$ cat config.mk
export PLATFORM = asap7
export DESIGN_NAME = arb_req_agent
export DESIGN_NICKNAME = d
export VERILOG_FILES = /design/src/rtl/arb_req_agent.sv
export SDC_FILE = /design/constraint.sdc
export NUM_CORES = 1
export LEC_CHECK = 0
export BUFFER_PORTS_ARGS = -buffer_cell BUFx4_ASAP7_75t_R
export CAP_MARGIN = 20
export CORE_UTILIZATION = 55
export CORNER = WC
export DETAILED_ROUTE_END_ITERATION = 12
export PLACE_DENSITY = 0.75
export SLEW_MARGIN = 20
export SYNTH_ARGS = -nofsm -noshare
export SYNTH_HDL_FRONTEND = slang
export SYNTH_SLANG_ARGS = --single-unit
$ cat constraint.sdc
# times in ps, capacitances in fF
create_clock -name clk -period 780 [get_ports clk]
set_input_delay 195 -clock clk [delete_from_list [all_inputs] [get_ports clk]]
set_output_delay 195 -clock clk [all_outputs]
set_load 2 [all_outputs]
$ cat src/rtl/arb_req_agent.sv
// Burst-aware arbiter requester: queues {data,last} beats, requests the shared
// bus once a complete burst is stored, and holds lock while a burst is granted.
module arb_req_agent #(
  parameter int unsigned DATA_W = 32,
  parameter int unsigned DEPTH  = 8
) (
  input  logic              clk,
  input  logic              rst,
  input  logic              in_valid,
  output logic              in_ready,
  input  logic [DATA_W-1:0] in_data,
  input  logic              in_last,
  output logic              req,
  input  logic              gnt,
  output logic              lock,
  output logic              out_valid,
  output logic [DATA_W-1:0] out_data,
  output logic              out_last,
  output logic              err_ovf,
  output logic              err_gnt
);

  localparam int unsigned PTR_W = $clog2(DEPTH);
  localparam int unsigned CNT_W = PTR_W + 1;

  localparam logic [1:0] S_IDLE  = 2'd0;
  localparam logic [1:0] S_REQ   = 2'd1;
  localparam logic [1:0] S_BURST = 2'd2;

  logic [DATA_W:0]   mem [DEPTH];
  logic [PTR_W-1:0]  wr_ptr;
  logic [PTR_W-1:0]  rd_ptr;
  logic [CNT_W-1:0]  count;
  logic [CNT_W-1:0]  burst_cnt;
  logic [CNT_W-1:0]  burst_nxt;
  logic [1:0]        state;
  logic [1:0]        state_nxt;
  logic [DATA_W:0]   head;
  logic              push;
  logic              pop;
  logic              push_last;
  logic              pop_last;

  assign in_ready  = (count < CNT_W'(DEPTH));
  assign req       = (state != S_IDLE);
  assign lock      = (state == S_BURST);
  assign head      = mem[rd_ptr];
  assign push      = in_valid & in_ready;
  assign pop       = gnt & (state != S_IDLE) & (count != '0);
  assign push_last = push & in_last;
  assign pop_last  = pop & head[DATA_W];
  // Post-push/post-pop count of complete bursts; drives the request decision.
  assign burst_nxt = burst_cnt + CNT_W'(push_last) - CNT_W'(pop_last);

  always_comb begin
    state_nxt = state;
    case (state)
      S_IDLE: begin
        if (burst_nxt != '0) state_nxt = S_REQ;
      end
      S_REQ, S_BURST: begin
        if (pop_last)  state_nxt = (burst_nxt != '0) ? S_REQ : S_IDLE;
        else if (pop)  state_nxt = S_BURST;
      end
      default: state_nxt = S_IDLE;
    endcase
  end

  always_ff @(posedge clk) begin
    if (rst) state <= S_IDLE;
    else     state <= state_nxt;
  end

  always_ff @(posedge clk) begin
    if (rst) begin
      wr_ptr    <= '0;
      rd_ptr    <= '0;
      count     <= '0;
      burst_cnt <= '0;
    end else begin
      if (push) wr_ptr <= wr_ptr + PTR_W'(1);
      if (pop)  rd_ptr <= rd_ptr + PTR_W'(1);
      count     <= count + CNT_W'(push) - CNT_W'(pop);
      burst_cnt <= burst_nxt;
    end
  end

  // Storage carries no reset; occupancy is tracked by the pointers and count.
  always_ff @(posedge clk) begin
    if (push) mem[wr_ptr] <= {in_last, in_data};
  end

  always_ff @(posedge clk) begin
    if (rst) begin
      out_valid <= 1'b0;
      out_data  <= '0;
      out_last  <= 1'b0;
    end else begin
      out_valid <= pop;
      if (pop) begin
        out_data <= head[DATA_W-1:0];
        out_last <= head[DATA_W];
      end
    end
  end

  // Sticky error flags; only reset clears them.
  always_ff @(posedge clk) begin
    if (rst) begin
      err_ovf <= 1'b0;
      err_gnt <= 1'b0;
    end else begin
      if ((count == CNT_W'(DEPTH)) && (burst_cnt == '0)) err_ovf <= 1'b1;
      if (gnt && (state == S_IDLE))                        err_gnt <= 1'b1;
    end
  end

endmodule
* Yosys cells after proc, flatten, opt, wreduce, memory -nomap -nowiden *
Memory sizes are Yosys's and may differ from the RTL's. A register that Yosys moved wholly into a read port is not among the register bits.
Cells that the tools add are included.

cells by class
  add/subtract/negate cells = 6
  $mul = 0
  divide/modulo/power cells = 0
  order comparisons = 1
  eq/ne operators = 5
  shift-type cells = 0
  multiplexer cells = 9
  bitwise operators = 5
  reduce and logical (&&, ||, !) cells = 9

operators with widths
  kind                                                count
  adder 4 x 1 -> 4 bit                                2
  nonzero test 4 bit                                  2
  subtractor 4 x 1 -> 4 bit                           2
  adder 3 x 1 -> 3 bit (second input constant)        2
  two-way mux 2 bit                                   3
  two-way mux 3 bit                                   2
  AND 1 bit                                           5
  == test 4 bit (second input constant)               1
  logical NOT 4 bit                                   1
  less-than comparator 4 bit (second input constant)  1
  one-hot mux 2 bit (2 select lines)                  1
  two-way mux 1 bit                                   3
  inequality test 3 bit (second input constant)       1
  == test 2 x 1 -> 1 bit (second input constant)      1
  == test 2 bit (second input constant)               1
  logical AND 1 bit                                   2
  logical NOT 2 bit                                   1
  inequality test 2 bit (second input constant)       1
  AND reduction 2 bit                                 1
  nonzero test 2 bit                                  1
  OR reduction 2 bit                                  1

word-level totals
  bits in registers = 52
  latch bits = 0
  bits in writable memories = 264
  bits in read-only memories = 0
  input bits = 37
  output and inout port bits = 39
  logic and storage cells = 46
  memories = 1

memory list
  name  words  bits a word  rd ports  clocked after Yosys merged registers in  write ports  RTL line  RTL
  mem   8      33           1         1                                        1            30        logic [DATA_W:0] mem [DEPTH];

* Logic depth before layout (Yosys ltp) *
Gate-level depths: netlist of the first run.

  depth in word-level cells = 9
  depth in mapped cells = 13
  mapped depth without buffers = 12

* Least setup slack after synthesis of the first run *
No wires, ideal clock.

  path kind = input to register
  start = input port gnt
  end = register state[0]
  arrival time = 631.8 ps
  required time = 751.2 ps
  path slack = 119.4 ps
  stages = 12
  path through = INVx1 AOI21x1 AND2x4 OAI21x1 XNOR2x2 OR2x2 FAx1 XNOR2x2 XNOR2x2 OR2x2 AO21x1 OA31x2

between the ends
  longest elaborated chain between the ends = 8
  elaborated cells on any way between the ends = 11
  classes of those cells = add/sub (1); eq/ne (2); mux (3); bitwise (3); reduce/logical (2)

RTL lines
  what                                RTL line  RTL
  from (decl)                         14        input logic gnt,
  AND 1 bit (*) (2 in series)         49        assign pop = gnt & (state != S_IDLE) & (count != '0);
  AND 1 bit                           51        assign pop_last = pop & head[DATA_W];
  subtractor 4 x 1 -> 4 bit           53        assign burst_nxt = burst_cnt + CNT_W'(push_last) - CNT_W'(pop_last);
  nonzero test 4 bit                  59, 62
  two-way mux 1 bit                   62        if (pop_last) state_nxt = (burst_nxt != '0) ? S_REQ : S_IDLE;
  two-way mux 2 bit                   62
  one-hot mux 2 bit (2 select lines)  57        case (state)
  to (signal assigned)                71        else state <= state_nxt;
  to (decl)                           36        logic [1:0] state;

Every way passes the cells marked *; elsewhere a longest branch is shown, timed or not.
A chain may end at the register's enable or synchronous reset.

==> results of run 1 <==
[registers in the layout (all words and copies together) (netlist names), named ones only]
name / count
burst_cnt: 4
count: 4
err_gnt: 1
err_ovf: 1
mem: 264
out_data: 32
out_last: 1
out_valid: 1
rd_ptr: 3
state: 2
wr_ptr: 3
[layer usage]
metal / part of all wire / wire (um) / track usage
M3: 0.45 / 1720 / 0.190
M2: 0.41 / 1550 / 0.249
M6: 0 / 0 / 0
M5: 0.027 / 104 / 0.0208
M7: 0 / 0 / 0
M4: 0.11 / 420 / 0.0253
[power breakdown]
part / total (mW) / switching (mW) / internal [mW] / leakage [nW]
Sequential: 0.634 / 0.0705 / 0.562 / 994
Clock: 0.292 / 0.127 / 0.164 / 161
Combinational: 0.388 / 0.158 / 0.229 / 1490
[worst max-delay path by stage]
stage / from / to / slack [ps] / cells after the start
3_5_place_dp: gnt / state[0]$_SDFFE_PP0P_ / 63 / 13
6_report: register / out_data[16]$_SDFFE_PP0P_ / 125 / 7
2_1_floorplan: gnt / state[0]$_SDFFE_PP0P_ / 119 / 12
3_3_place_gp: gnt / state[0]$_SDFFE_PP0P_ / 69 / 13
4_1_cts: register / out_data[19]$_SDFFE_PP0P_ / 129 / 7
5_1_grt: register / out_data[18]$_SDFFE_PP0P_ / 105 / 7
[layout by cell type, fill, tap and decap left out, drive strengths merged]
| cell | synthesis | layout |
|---|---|---|
| AND2 | 17 | 17 |
| AND3 | 13 | 13 |
| AND4 | 1 | 1 |
| AND5 | 4 | 4 |
| AO21 | 304 | 304 |
| AO22 | 1 | 1 |
| AO221 | 1 | 1 |
| AOI21 | 1 | 1 |
| BUF | 152 | 165 |
| DFFHQN | 319 | 319 |
| FA | 2 | 2 |
| INV | 180 | 180 |
| NAND2 | 136 | 136 |
| NOR2 | 268 | 268 |
| OA21 | 7 | 7 |
| OA211 | 161 | 161 |
| OA31 | 1 | 1 |
| OAI21 | 1 | 1 |
| OAI22 | 2 | 2 |
| OR2 | 6 | 6 |
| OR3 | 66 | 66 |
| OR4 | 1 | 1 |
| OR5 | 1 | 1 |
| XNOR2 | 7 | 7 |
| XOR2 | 4 | 4 |
[metrics by stage]
stage	hold slack [ps]	std cells	setup WS, ps	power, mW	instance area [sq um]
after floorplan	97.4	1656	119	0.995	208
after global placement	100	1742	69.3	1.03	210
after detailed placement	102	1742	63.3	1.03	210
after CTS	89.1	1807	129	1.32	219
after global routing	85.9	1811	105	1.36	219
final	94.6	1811	125	1.31	219
[cell type report]
cell class / instances / area (sq um)
clock buffer: 65 / 9.04
sequential: 319 / 93.1
fill: 1917 / 153
timing repair buffer: 100 / 10.5
multi-input combinational: 1005 / 94.4
inverter: 180 / 7.92
tap: 142 / 4.14
[critical path: cells and delay by family, from the launching register on]
kind                   cells  cell delay [ps]
DFF                        1              105
AOI/OAI and AO/OA          3              153
and+or+nand+nor            2               76
buffers and inverters      2              284
[kinds of logic after synthesis]
family                   Yosys count
adder cells (fa/ha/maj)            2
buffers and inverters            332
AO/OA/AOI/OAI                    479
AND/OR/NAND/NOR                  513
flip-flops                       319
XOR/XNOR                          11
==> impl_metrics.yaml, run 1 <==
status:
  status: "completed"
drt:
  routed_wl_mm: 3.79
  drc: 0
  wl_per_cell_um: 2.09
  dr.pass1.iters: 3
  drt_iter0_drc: 293
  via_per_inst: 7.38
  route.vias.total: 13400
  postRouteAntennaNets: 0
job:
  maxCapViolations: 0
worst_hold_path:
  min_to: "wr_ptr[1]$_SDFFE_PP0P_"
  min_from: "rst"
  whs_path_depth: 3
  hold_class: "input port to register"
synth:
  synth_cell_types: 32
  syn_area_per_cell_sq_um: 0.126
  synth-simple-area-share: 0.217
  synthesis.area_sq_um: 208
  synth_warnings: 1
  synth-compound-area-share: 0.227
  synthFlopType: "DFFHQNx1"
  synthTopCellsByCount: "DFFHQNx1, AO21x1, NOR2x1"
  synth_xor_area_frac: 0.00856
  synth_largest_area_cell: "DFFHQNx1"
  synth_most_common_cell: "DFFHQNx1"
  synth_fa_ha_area_frac: 0.00196
  synthCells: 1656
  ys_seq_area_frac: 0.447
  netlist_top_cells_area: "DFFHQNx1, AO21x1, NOR2x1, OA211x2, NAND2x1"
  synth_top_area_frac: 0.447
  async_flop_share: 0
  syn_nets: 1695
  ys_ff_latch: 319
  synth_comb_area_leader: "compound AO/OA/AOI/OAI gates"
worst_setup_path:
  path_cells: "BUFx6f -> BUFx5 -> NAND2x1 -> OA211x2 -> OR3x1 -> AO21x1 -> OA211x2"
  required_ps: 906
  regToRegSetupSlack_ps: 125
  start_kind: "register"
  crit_path_top_delay_cell: "BUFx5"
  rr_endpoint: "out_data[16]$_SDFFE_PP0P_"
  cp-end-kind: "register"
  crit_path_max_incr_delay_ps: 161
  critPathMaxFanout: 106
  crit_arrival_ps: 781
  crit_top_cell: "OA211x2"
  r2r.worst_path.cells: 7
  crit_type: "register to register"
timing:
  max_freq_ghz: 1.53
  relSlewSlack: 0.228
  report.final.slew_viol_count: 0
  tightest_slew_ps: 247
  setup_violations: 0
  hold_viol_final: 0
  fin_crit_ps: 655
  fin_crit_sh: 0.840
  finalClockSkew_ps: 11.3
  grt_setup_unrepaired: "no"
  fin_tns_setup_ps: 0
clocking:
  cts-root-buf: "BUFx4"
  cts.sinks: 319
  worstSkewPairLatency_ps: 141
  cts_tree: "built"
  cts_buffers: 40
  cts.path.max_buffers: 3
  post_cts_resized: 0
  cts_setup_buffers: 0
  cts.clk_slew.worst_paths_ps: 22
  htree_levels: 2
  hold_buffers: 0
power_and_ir_drop:
  p_per_area_mw_per_mm2: 6000
  ir_drop_mv: 2.00
  power.leakage_nw: 2650
global_routing:
  grt_pass1_vias: 11900
  grt_pass1_wl_mm: 5.98
  grt-ovfl-total: 0
  grt_usage: 0.0992
  grt_max_degree: 107
place:
  io_buffers: 75
  dpl.hpwl_mm: 2.05
  globalplace.congestion: 0.539
final_layout:
  drive_gt1_frac: 0.225
  fin_util: 0.590
  n_antenna_cell: 0
  nets: 1685
  area_growth_pct: 5.39
die:
  die_area_sq_um: 460
  num_io_pins: 76
  start_util: 0.559
  die_h_um: 21.4
  fp.dieW_um: 21.4
  core_sq_um: 372
  rows: 71
(Power assumes the default switching activity.)
==> run 2: changes to the inputs <==
--- a/config.mk
+++ b/config.mk
@@ -10,7 +10,7 @@
 export CORE_UTILIZATION = 55
 export CORNER = WC
 export DETAILED_ROUTE_END_ITERATION = 12
-export PLACE_DENSITY = 0.75
+export PLACE_DENSITY = 0.78
 export SLEW_MARGIN = 20
 export SYNTH_ARGS = -nofsm -noshare
 export SYNTH_HDL_FRONTEND = slang
==> constraint.sdc (replaced) <==
# times in ps, capacitances in fF
create_clock -name clk -period 534 [get_ports clk]
set_input_delay 133.5 -clock clk [delete_from_list [all_inputs] [get_ports clk]]
set_output_delay 133.5 -clock clk [all_outputs]
set_load 2 [all_outputs]
==> run 2 against run 1 <==
  * The run now ends with setup timing unresolved
  * Non-clock buffer count is 45 higher
  * Flip-flop and latch count stayed put
  * Hold slack worse by 56 ps
  * Via count is 0.83% higher
  * Critical path depth is 5 higher
  * Routed wire length is 0.61% higher
  * Count of clock-buffer cells in the layout is 3 lower
  * First-iteration DRC count is 24% higher
  * Sequential share of layout area is 0.82 points lower
  * Cell area is 2.0% higher
  * Setup slack worse by 200 ps
  * Critical path type unchanged
==> impl_metrics.yaml, run 2 (synthesis results as in run 1) <==
final_layout:
  final_cell_mix: "DFFHQNx1, AO21x1, NOR2x1, INVx1, OA211x2"
  nets: 1728
  fin_util: 0.601
  final_cell_count_no_fill: 1855
  top_register: "mem"
  drive_gt1_frac: 0.246
  largest_reg_flops: 264
  layout_commonest_cell: "DFFHQNx1"
  area_growth_pct: 7.46
  largestRegisters: "mem x264, out_data x32"
  final_cell_area_sq_um: 223
  n_antenna_cell: 0
  fillers: 1892
status:
  violations: "setup timing"
  status: "finished, violations left"
timing:
  fin_crit_sh: 1.14
  report.final.slew_viol_count: 0
  fin_crit_ps: 608
  layout_setup_ws_ps: -73.9
  relSlewSlack: 0.299
  fin_worst_hold_slack_ps: 38.5
  finalClockSkew_ps: 9.70
  setup_violations: 26
  fin_tns_setup_ps: -656
  tightest_slew_ps: 224
  max_freq_ghz: 1.64
  hold_viol_final: 0
  grt_setup_unrepaired: "yes"
clocking:
  cts.clk_slew.worst_paths_ps: 22
  cts_tree: "built"
  worstSkewPairLatency_ps: 138
  htree_levels: 2
  cts.sinks: 319
  cts_buffers: 38
  cts-root-buf: "BUFx4"
  cts.path.max_buffers: 3
worst_setup_path:
  crit_type: "register to register"
  cp-end-kind: "register"
  crit_arrival_ps: 735
  required_ps: 661
  start_kind: "register"
  critPathMaxFanout: 7
drt:
  wl_m3_mm: 1.76
  dr.pass1.iters: 4
  routed_wl_mm: 3.82
  drc: 0
  via_per_inst: 7.26
  drt_iter0_drc: 362
  route.vias.total: 13500
  m2Wirelength_mm: 1.52
  wl_m4_um: 439
  postRouteAntennaNets: 0
  wl_per_cell_um: 2.06
place:
  dpl.hpwl_mm: 2.27
  globalplace.congestion: 0.554
  place_ws_ps: -85.7
  io_buffers: 75
  placed_area_sq_um: 213
  placed_cells: 1789
die:
  die_h_um: 21.4
  start_util: 0.559
  num_io_pins: 76
  rows: 71
  die_area_sq_um: 460
  fp.dieW_um: 21.4
  core_sq_um: 372
worst_hold_path:
  hold_class: "input port to register"
  min_from: "rst"
job:
  maxCapViolations: 0
global_routing:
  grt_pass1_wl_mm: 6.07
  grt-ovfl-total: 0
  grt_max_degree: 105
  grt_usage: 0.100
  grt_pass1_vias: 12300
power_and_ir_drop:
  p_total_mw: 1.94
  p_per_area_mw_per_mm2: 8700
  power.leakage_nw: 2750
  ir_drop_mv: 2.25
-- run 2: repair_timing --
| action | CTS | global route |
|---|---|---|
| resized for setup | 12 | 4 |
| endpoints found under the setup margin | 30 | 26 |
| setup buffers | 0 | 0 |
| pin swaps | 0 | 3 |
| hold buffers | 0 | 0 |
-- run 2: path summary, 6_finish.rpt --
kind	endpoint	slack, ps	depth (start not counted)
max reg2reg	state[0]$_SDFFE_PP0P_	-74	12
min	wr_ptr[1]$_SDFFE_PP0P_	39	3
min reg2reg	err_gnt$_SDFFE_PP0P_	103	2
max	state[0]$_SDFFE_PP0P_	-74	12
-- run 2: cell type report --
type                    count  area (sq um)  share of cell area
multi-input cells        1005          94.7               0.424
flip-flops and latches    319          93.1               0.417
repair buffers            145          14.3              0.0640
clock buffers              62          9.10              0.0407
inverters                 180          7.96              0.0356
well taps                 142          4.14              0.0185
clock inverters             2         0.146            0.000653
-- run 2: power breakdown --
group          internal [mW]  switching (mW)  leakage (nW)
registers              0.821           0.102           994
clock network          0.245           0.187           167
logic                  0.348           0.237          1590
total                   1.41           0.526          2750
-- run 2: worst max-delay path: stages, from the launching register on --
cell and delay [ps]:
DFFHQNx3 132, AND2x4 44, AO21x1 38, OAI22x1 26, OAI21x1 23, XNOR2x2 44
OR2x2 38, FAx1 34, XNOR2x2 63, XNOR2x2 42, OR2x2 36, AO21x1 36
OA31x2 37
-- run 2: metal layers --
layer	part of all wire	track usage	up-vias
M7	0	0	-
M6	0	0	0
M5	0.026	0.0201	2
M4	0.12	0.0254	103
M3	0.46	0.199	695
M2	0.40	0.243	7210
M1	-	-	5462
==> run 3: changes to the inputs <==
--- a/config.mk
+++ b/config.mk
@@ -5,12 +5,12 @@
 export SDC_FILE = /design/constraint.sdc
 export NUM_CORES = 1
 export LEC_CHECK = 0
-export BUFFER_PORTS_ARGS = -buffer_cell BUFx4_ASAP7_75t_R
 export CAP_MARGIN = 20
 export CORE_UTILIZATION = 55
 export CORNER = WC
 export DETAILED_ROUTE_END_ITERATION = 12
-export PLACE_DENSITY = 0.78
+export DONT_BUFFER_PORTS = 1
+export PLACE_DENSITY = 0.76
 export SLEW_MARGIN = 20
 export SYNTH_ARGS = -nofsm -noshare
 export SYNTH_HDL_FRONTEND = slang
==> run 3 against run 2 <==
  * The run still ends with setup timing unresolved
  * Largest power group unchanged
  * Routed wire length increased by 1.8%
  * Setup slack improved by 12 ps
  * Critical path type unchanged
  * Clock skew grew 1.5 ps
  * Largest cell class unchanged
  * Clock power up 3%
  * Sequential power barely moved
==> impl_metrics.yaml, run 3 (synthesis results as in run 1) <==
worst_setup_path:
  crit_top_cell: "XNOR2x2"
  start_kind: "register"
  crit_arrival_ps: 725
  crit_path_max_incr_delay_ps: 126
  critPathBufInv: 0
  path_cells: "AND2x2 -> AO21x1 -> OAI22x1 -> OAI21x1 -> XNOR2x2 -> OR2x2 -> FAx1 -> XNOR2x2 -> XNOR2x2 -> OR2x2 -> AO21x1 -> OA31x2"
  critPathMaxFanout: 7
  crit_family: "compound AO/OA/AOI/OAI gates"
  cp-end-kind: "register"
  r2r.worst_path.cells: 12
  cp.depth: 12
  crit_path_top_delay_cell: "DFFHQNx3"
  crit_type: "register to register"
  required_ps: 663
final_layout:
  top_register: "mem"
  fillers: 1863
  n_antenna_cell: 0
  drive_gt1_frac: 0.230
  largest_reg_flops: 264
  regArea_sq_um: 93.1
  final_cell_mix: "DFFHQNx1, AO21x1, NOR2x1, INVx1, OA211x2"
  largestRegisters: "mem x264, out_data x32"
  layout_commonest_cell: "DFFHQNx1"
  final_cell_area_sq_um: 219
  multiInputGateArea_sq_um: 94.4
  final_cell_count_no_fill: 1820
  area_growth_pct: 5.56
  nets: 1691
place:
  globalplace.congestion: 0.541
  io_buffers: 0
  placed_cells: 1710
  placed_area_sq_um: 205
  dpl.hpwl_mm: 2.25
die:
  num_io_pins: 76
  die_area_sq_um: 460
  fp.dieW_um: 21.4
  core_sq_um: 372
  start_util: 0.559
  die_h_um: 21.4
  rows: 71
clocking:
  cts-root-buf: "BUFx4"
  cts.path.max_buffers: 3
  cts_tree: "built"
  cts.sinks: 319
  cts_buffers: 39
  worstSkewPairLatency_ps: 141
  cts.clk_slew.worst_paths_ps: 23
  htree_levels: 2
drt:
  drt_iter0_drc: 301
  route.vias.total: 13400
  drc: 0
  postRouteAntennaNets: 0
  via_per_inst: 7.38
  dr.pass1.iters: 4
  routed_wl_mm: 3.88
  wl_per_cell_um: 2.13
job:
  maxCapViolations: 0
timing:
  hold_viol_final: 0
  layout_setup_ws_ps: -61.9
  finalClockSkew_ps: 11.2
  setup_violations: 2
  fin_crit_sh: 1.12
  fin_crit_ps: 596
  relSlewSlack: 0.271
  tightest_slew_ps: 233
  report.final.slew_viol_count: 0
  max_freq_ghz: 1.68
  grt_setup_unrepaired: "yes"
  fin_tns_setup_ps: -62.9
worst_hold_path:
  min_from: "gnt"
  whs_path_depth: 2
  hold_class: "input port to register"
global_routing:
  grt_pass1_vias: 11800
  grt-ovfl-total: 0
  grt_max_degree: 89
  grt_usage: 0.102
  grt_pass1_wl_mm: 6.07
power_and_ir_drop:
  power.leakage_nw: 2610
  pwr-share-seq: 0.477
  intPower_mw: 1.40
  clockPowerShare: 0.229
  ir_drop_mv: 2.46
  switching_share: 0.272
  power.switching_mw: 0.527
  p_comb_frac: 0.294
  p_per_area_mw_per_mm2: 8810
status:
  status: "finished, violations left"
  violations: "setup timing"
## run 3: changes by cell type in the layout (fill, tap and decap cells not counted), sizes merged
cell  change
BUF      -34
INV       -1
## run 3: timing repair
item | CTS | global route
setup buffers | 3 | 0
hold buffers | 34 | 0
gates cloned | 2 | 0
endpoints found under the setup margin | 15 | 17
pin swaps | 0 | 1
endpoints found under the hold margin | 266 | 0
resized for setup | 12 | 3
## run 3: per-layer routing
metal	GRT usage	wire length [um]	vias to the layer above	part of all wire
M1	-	-	5391	-
M2	0.251	1540	7200	0.40
M3	0.197	1760	750	0.45
M4	0.0336	514	92	0.13
M5	0.0167	73	0	0.019
M6	0	0	0	0
M7	0	0	-	0
## run 3: final cells by class
| type | instances | share of cell area |
|---|---|---|
| Multi-Input combinational cell | 1005 | 0.430 |
| Sequential cell | 319 | 0.424 |
| Timing Repair Buffer | 107 | 0.0469 |
| Clock buffer | 66 | 0.0431 |
| Inverter | 180 | 0.0363 |
| Tap cell | 142 | 0.0189 |
| Clock inverter | 1 | 0.000332 |
## run 3: stage by stage
step	utilization	setup slack, ps	hold slack, ps	power (mW)
floorplan	-	-53.0	97.4	1.45
global placement	0.551	-69.4	101	1.47
detailed placement	0.552	-76.8	101	1.48
CTS	0.588	-63.3	19.8	1.93
global route	0.590	-76.8	14.5	2.00
finish	0.590	-61.9	26.2	1.93
## run 3: path summary, 6_finish.rpt
kind	to	slack [ps]
worst max-delay path	state[0]$_SDFFE_PP0P_	-62
worst min-delay path	err_gnt$_SDFFE_PP0P_	26
worst max register to register	state[0]$_SDFFE_PP0P_	-62
worst min register to register	register	92
## run 3: worst reg2reg max path: cells and delay by family, from the launching register on
kind            cells  stage delay, ps
compound gates      5             158
fa+ha+maj           1              36
flops               1             126
xor+xnor            3             148
simple gates        3             118
## run 3: power groups by stage
| stage | registers, mW | logic (mW) | clock network [mW] |
|---|---|---|---|
| 2_1_floorplan | 0.934 | 0.519 | 0 |
| 3_3_place_gp | 0.940 | 0.534 | 0 |
| 3_5_place_dp | 0.941 | 0.543 | 0 |
| 4_1_cts | 0.923 | 0.565 | 0.446 |
| 5_1_grt | 0.932 | 0.600 | 0.467 |
| 6_report | 0.922 | 0.569 | 0.443 |
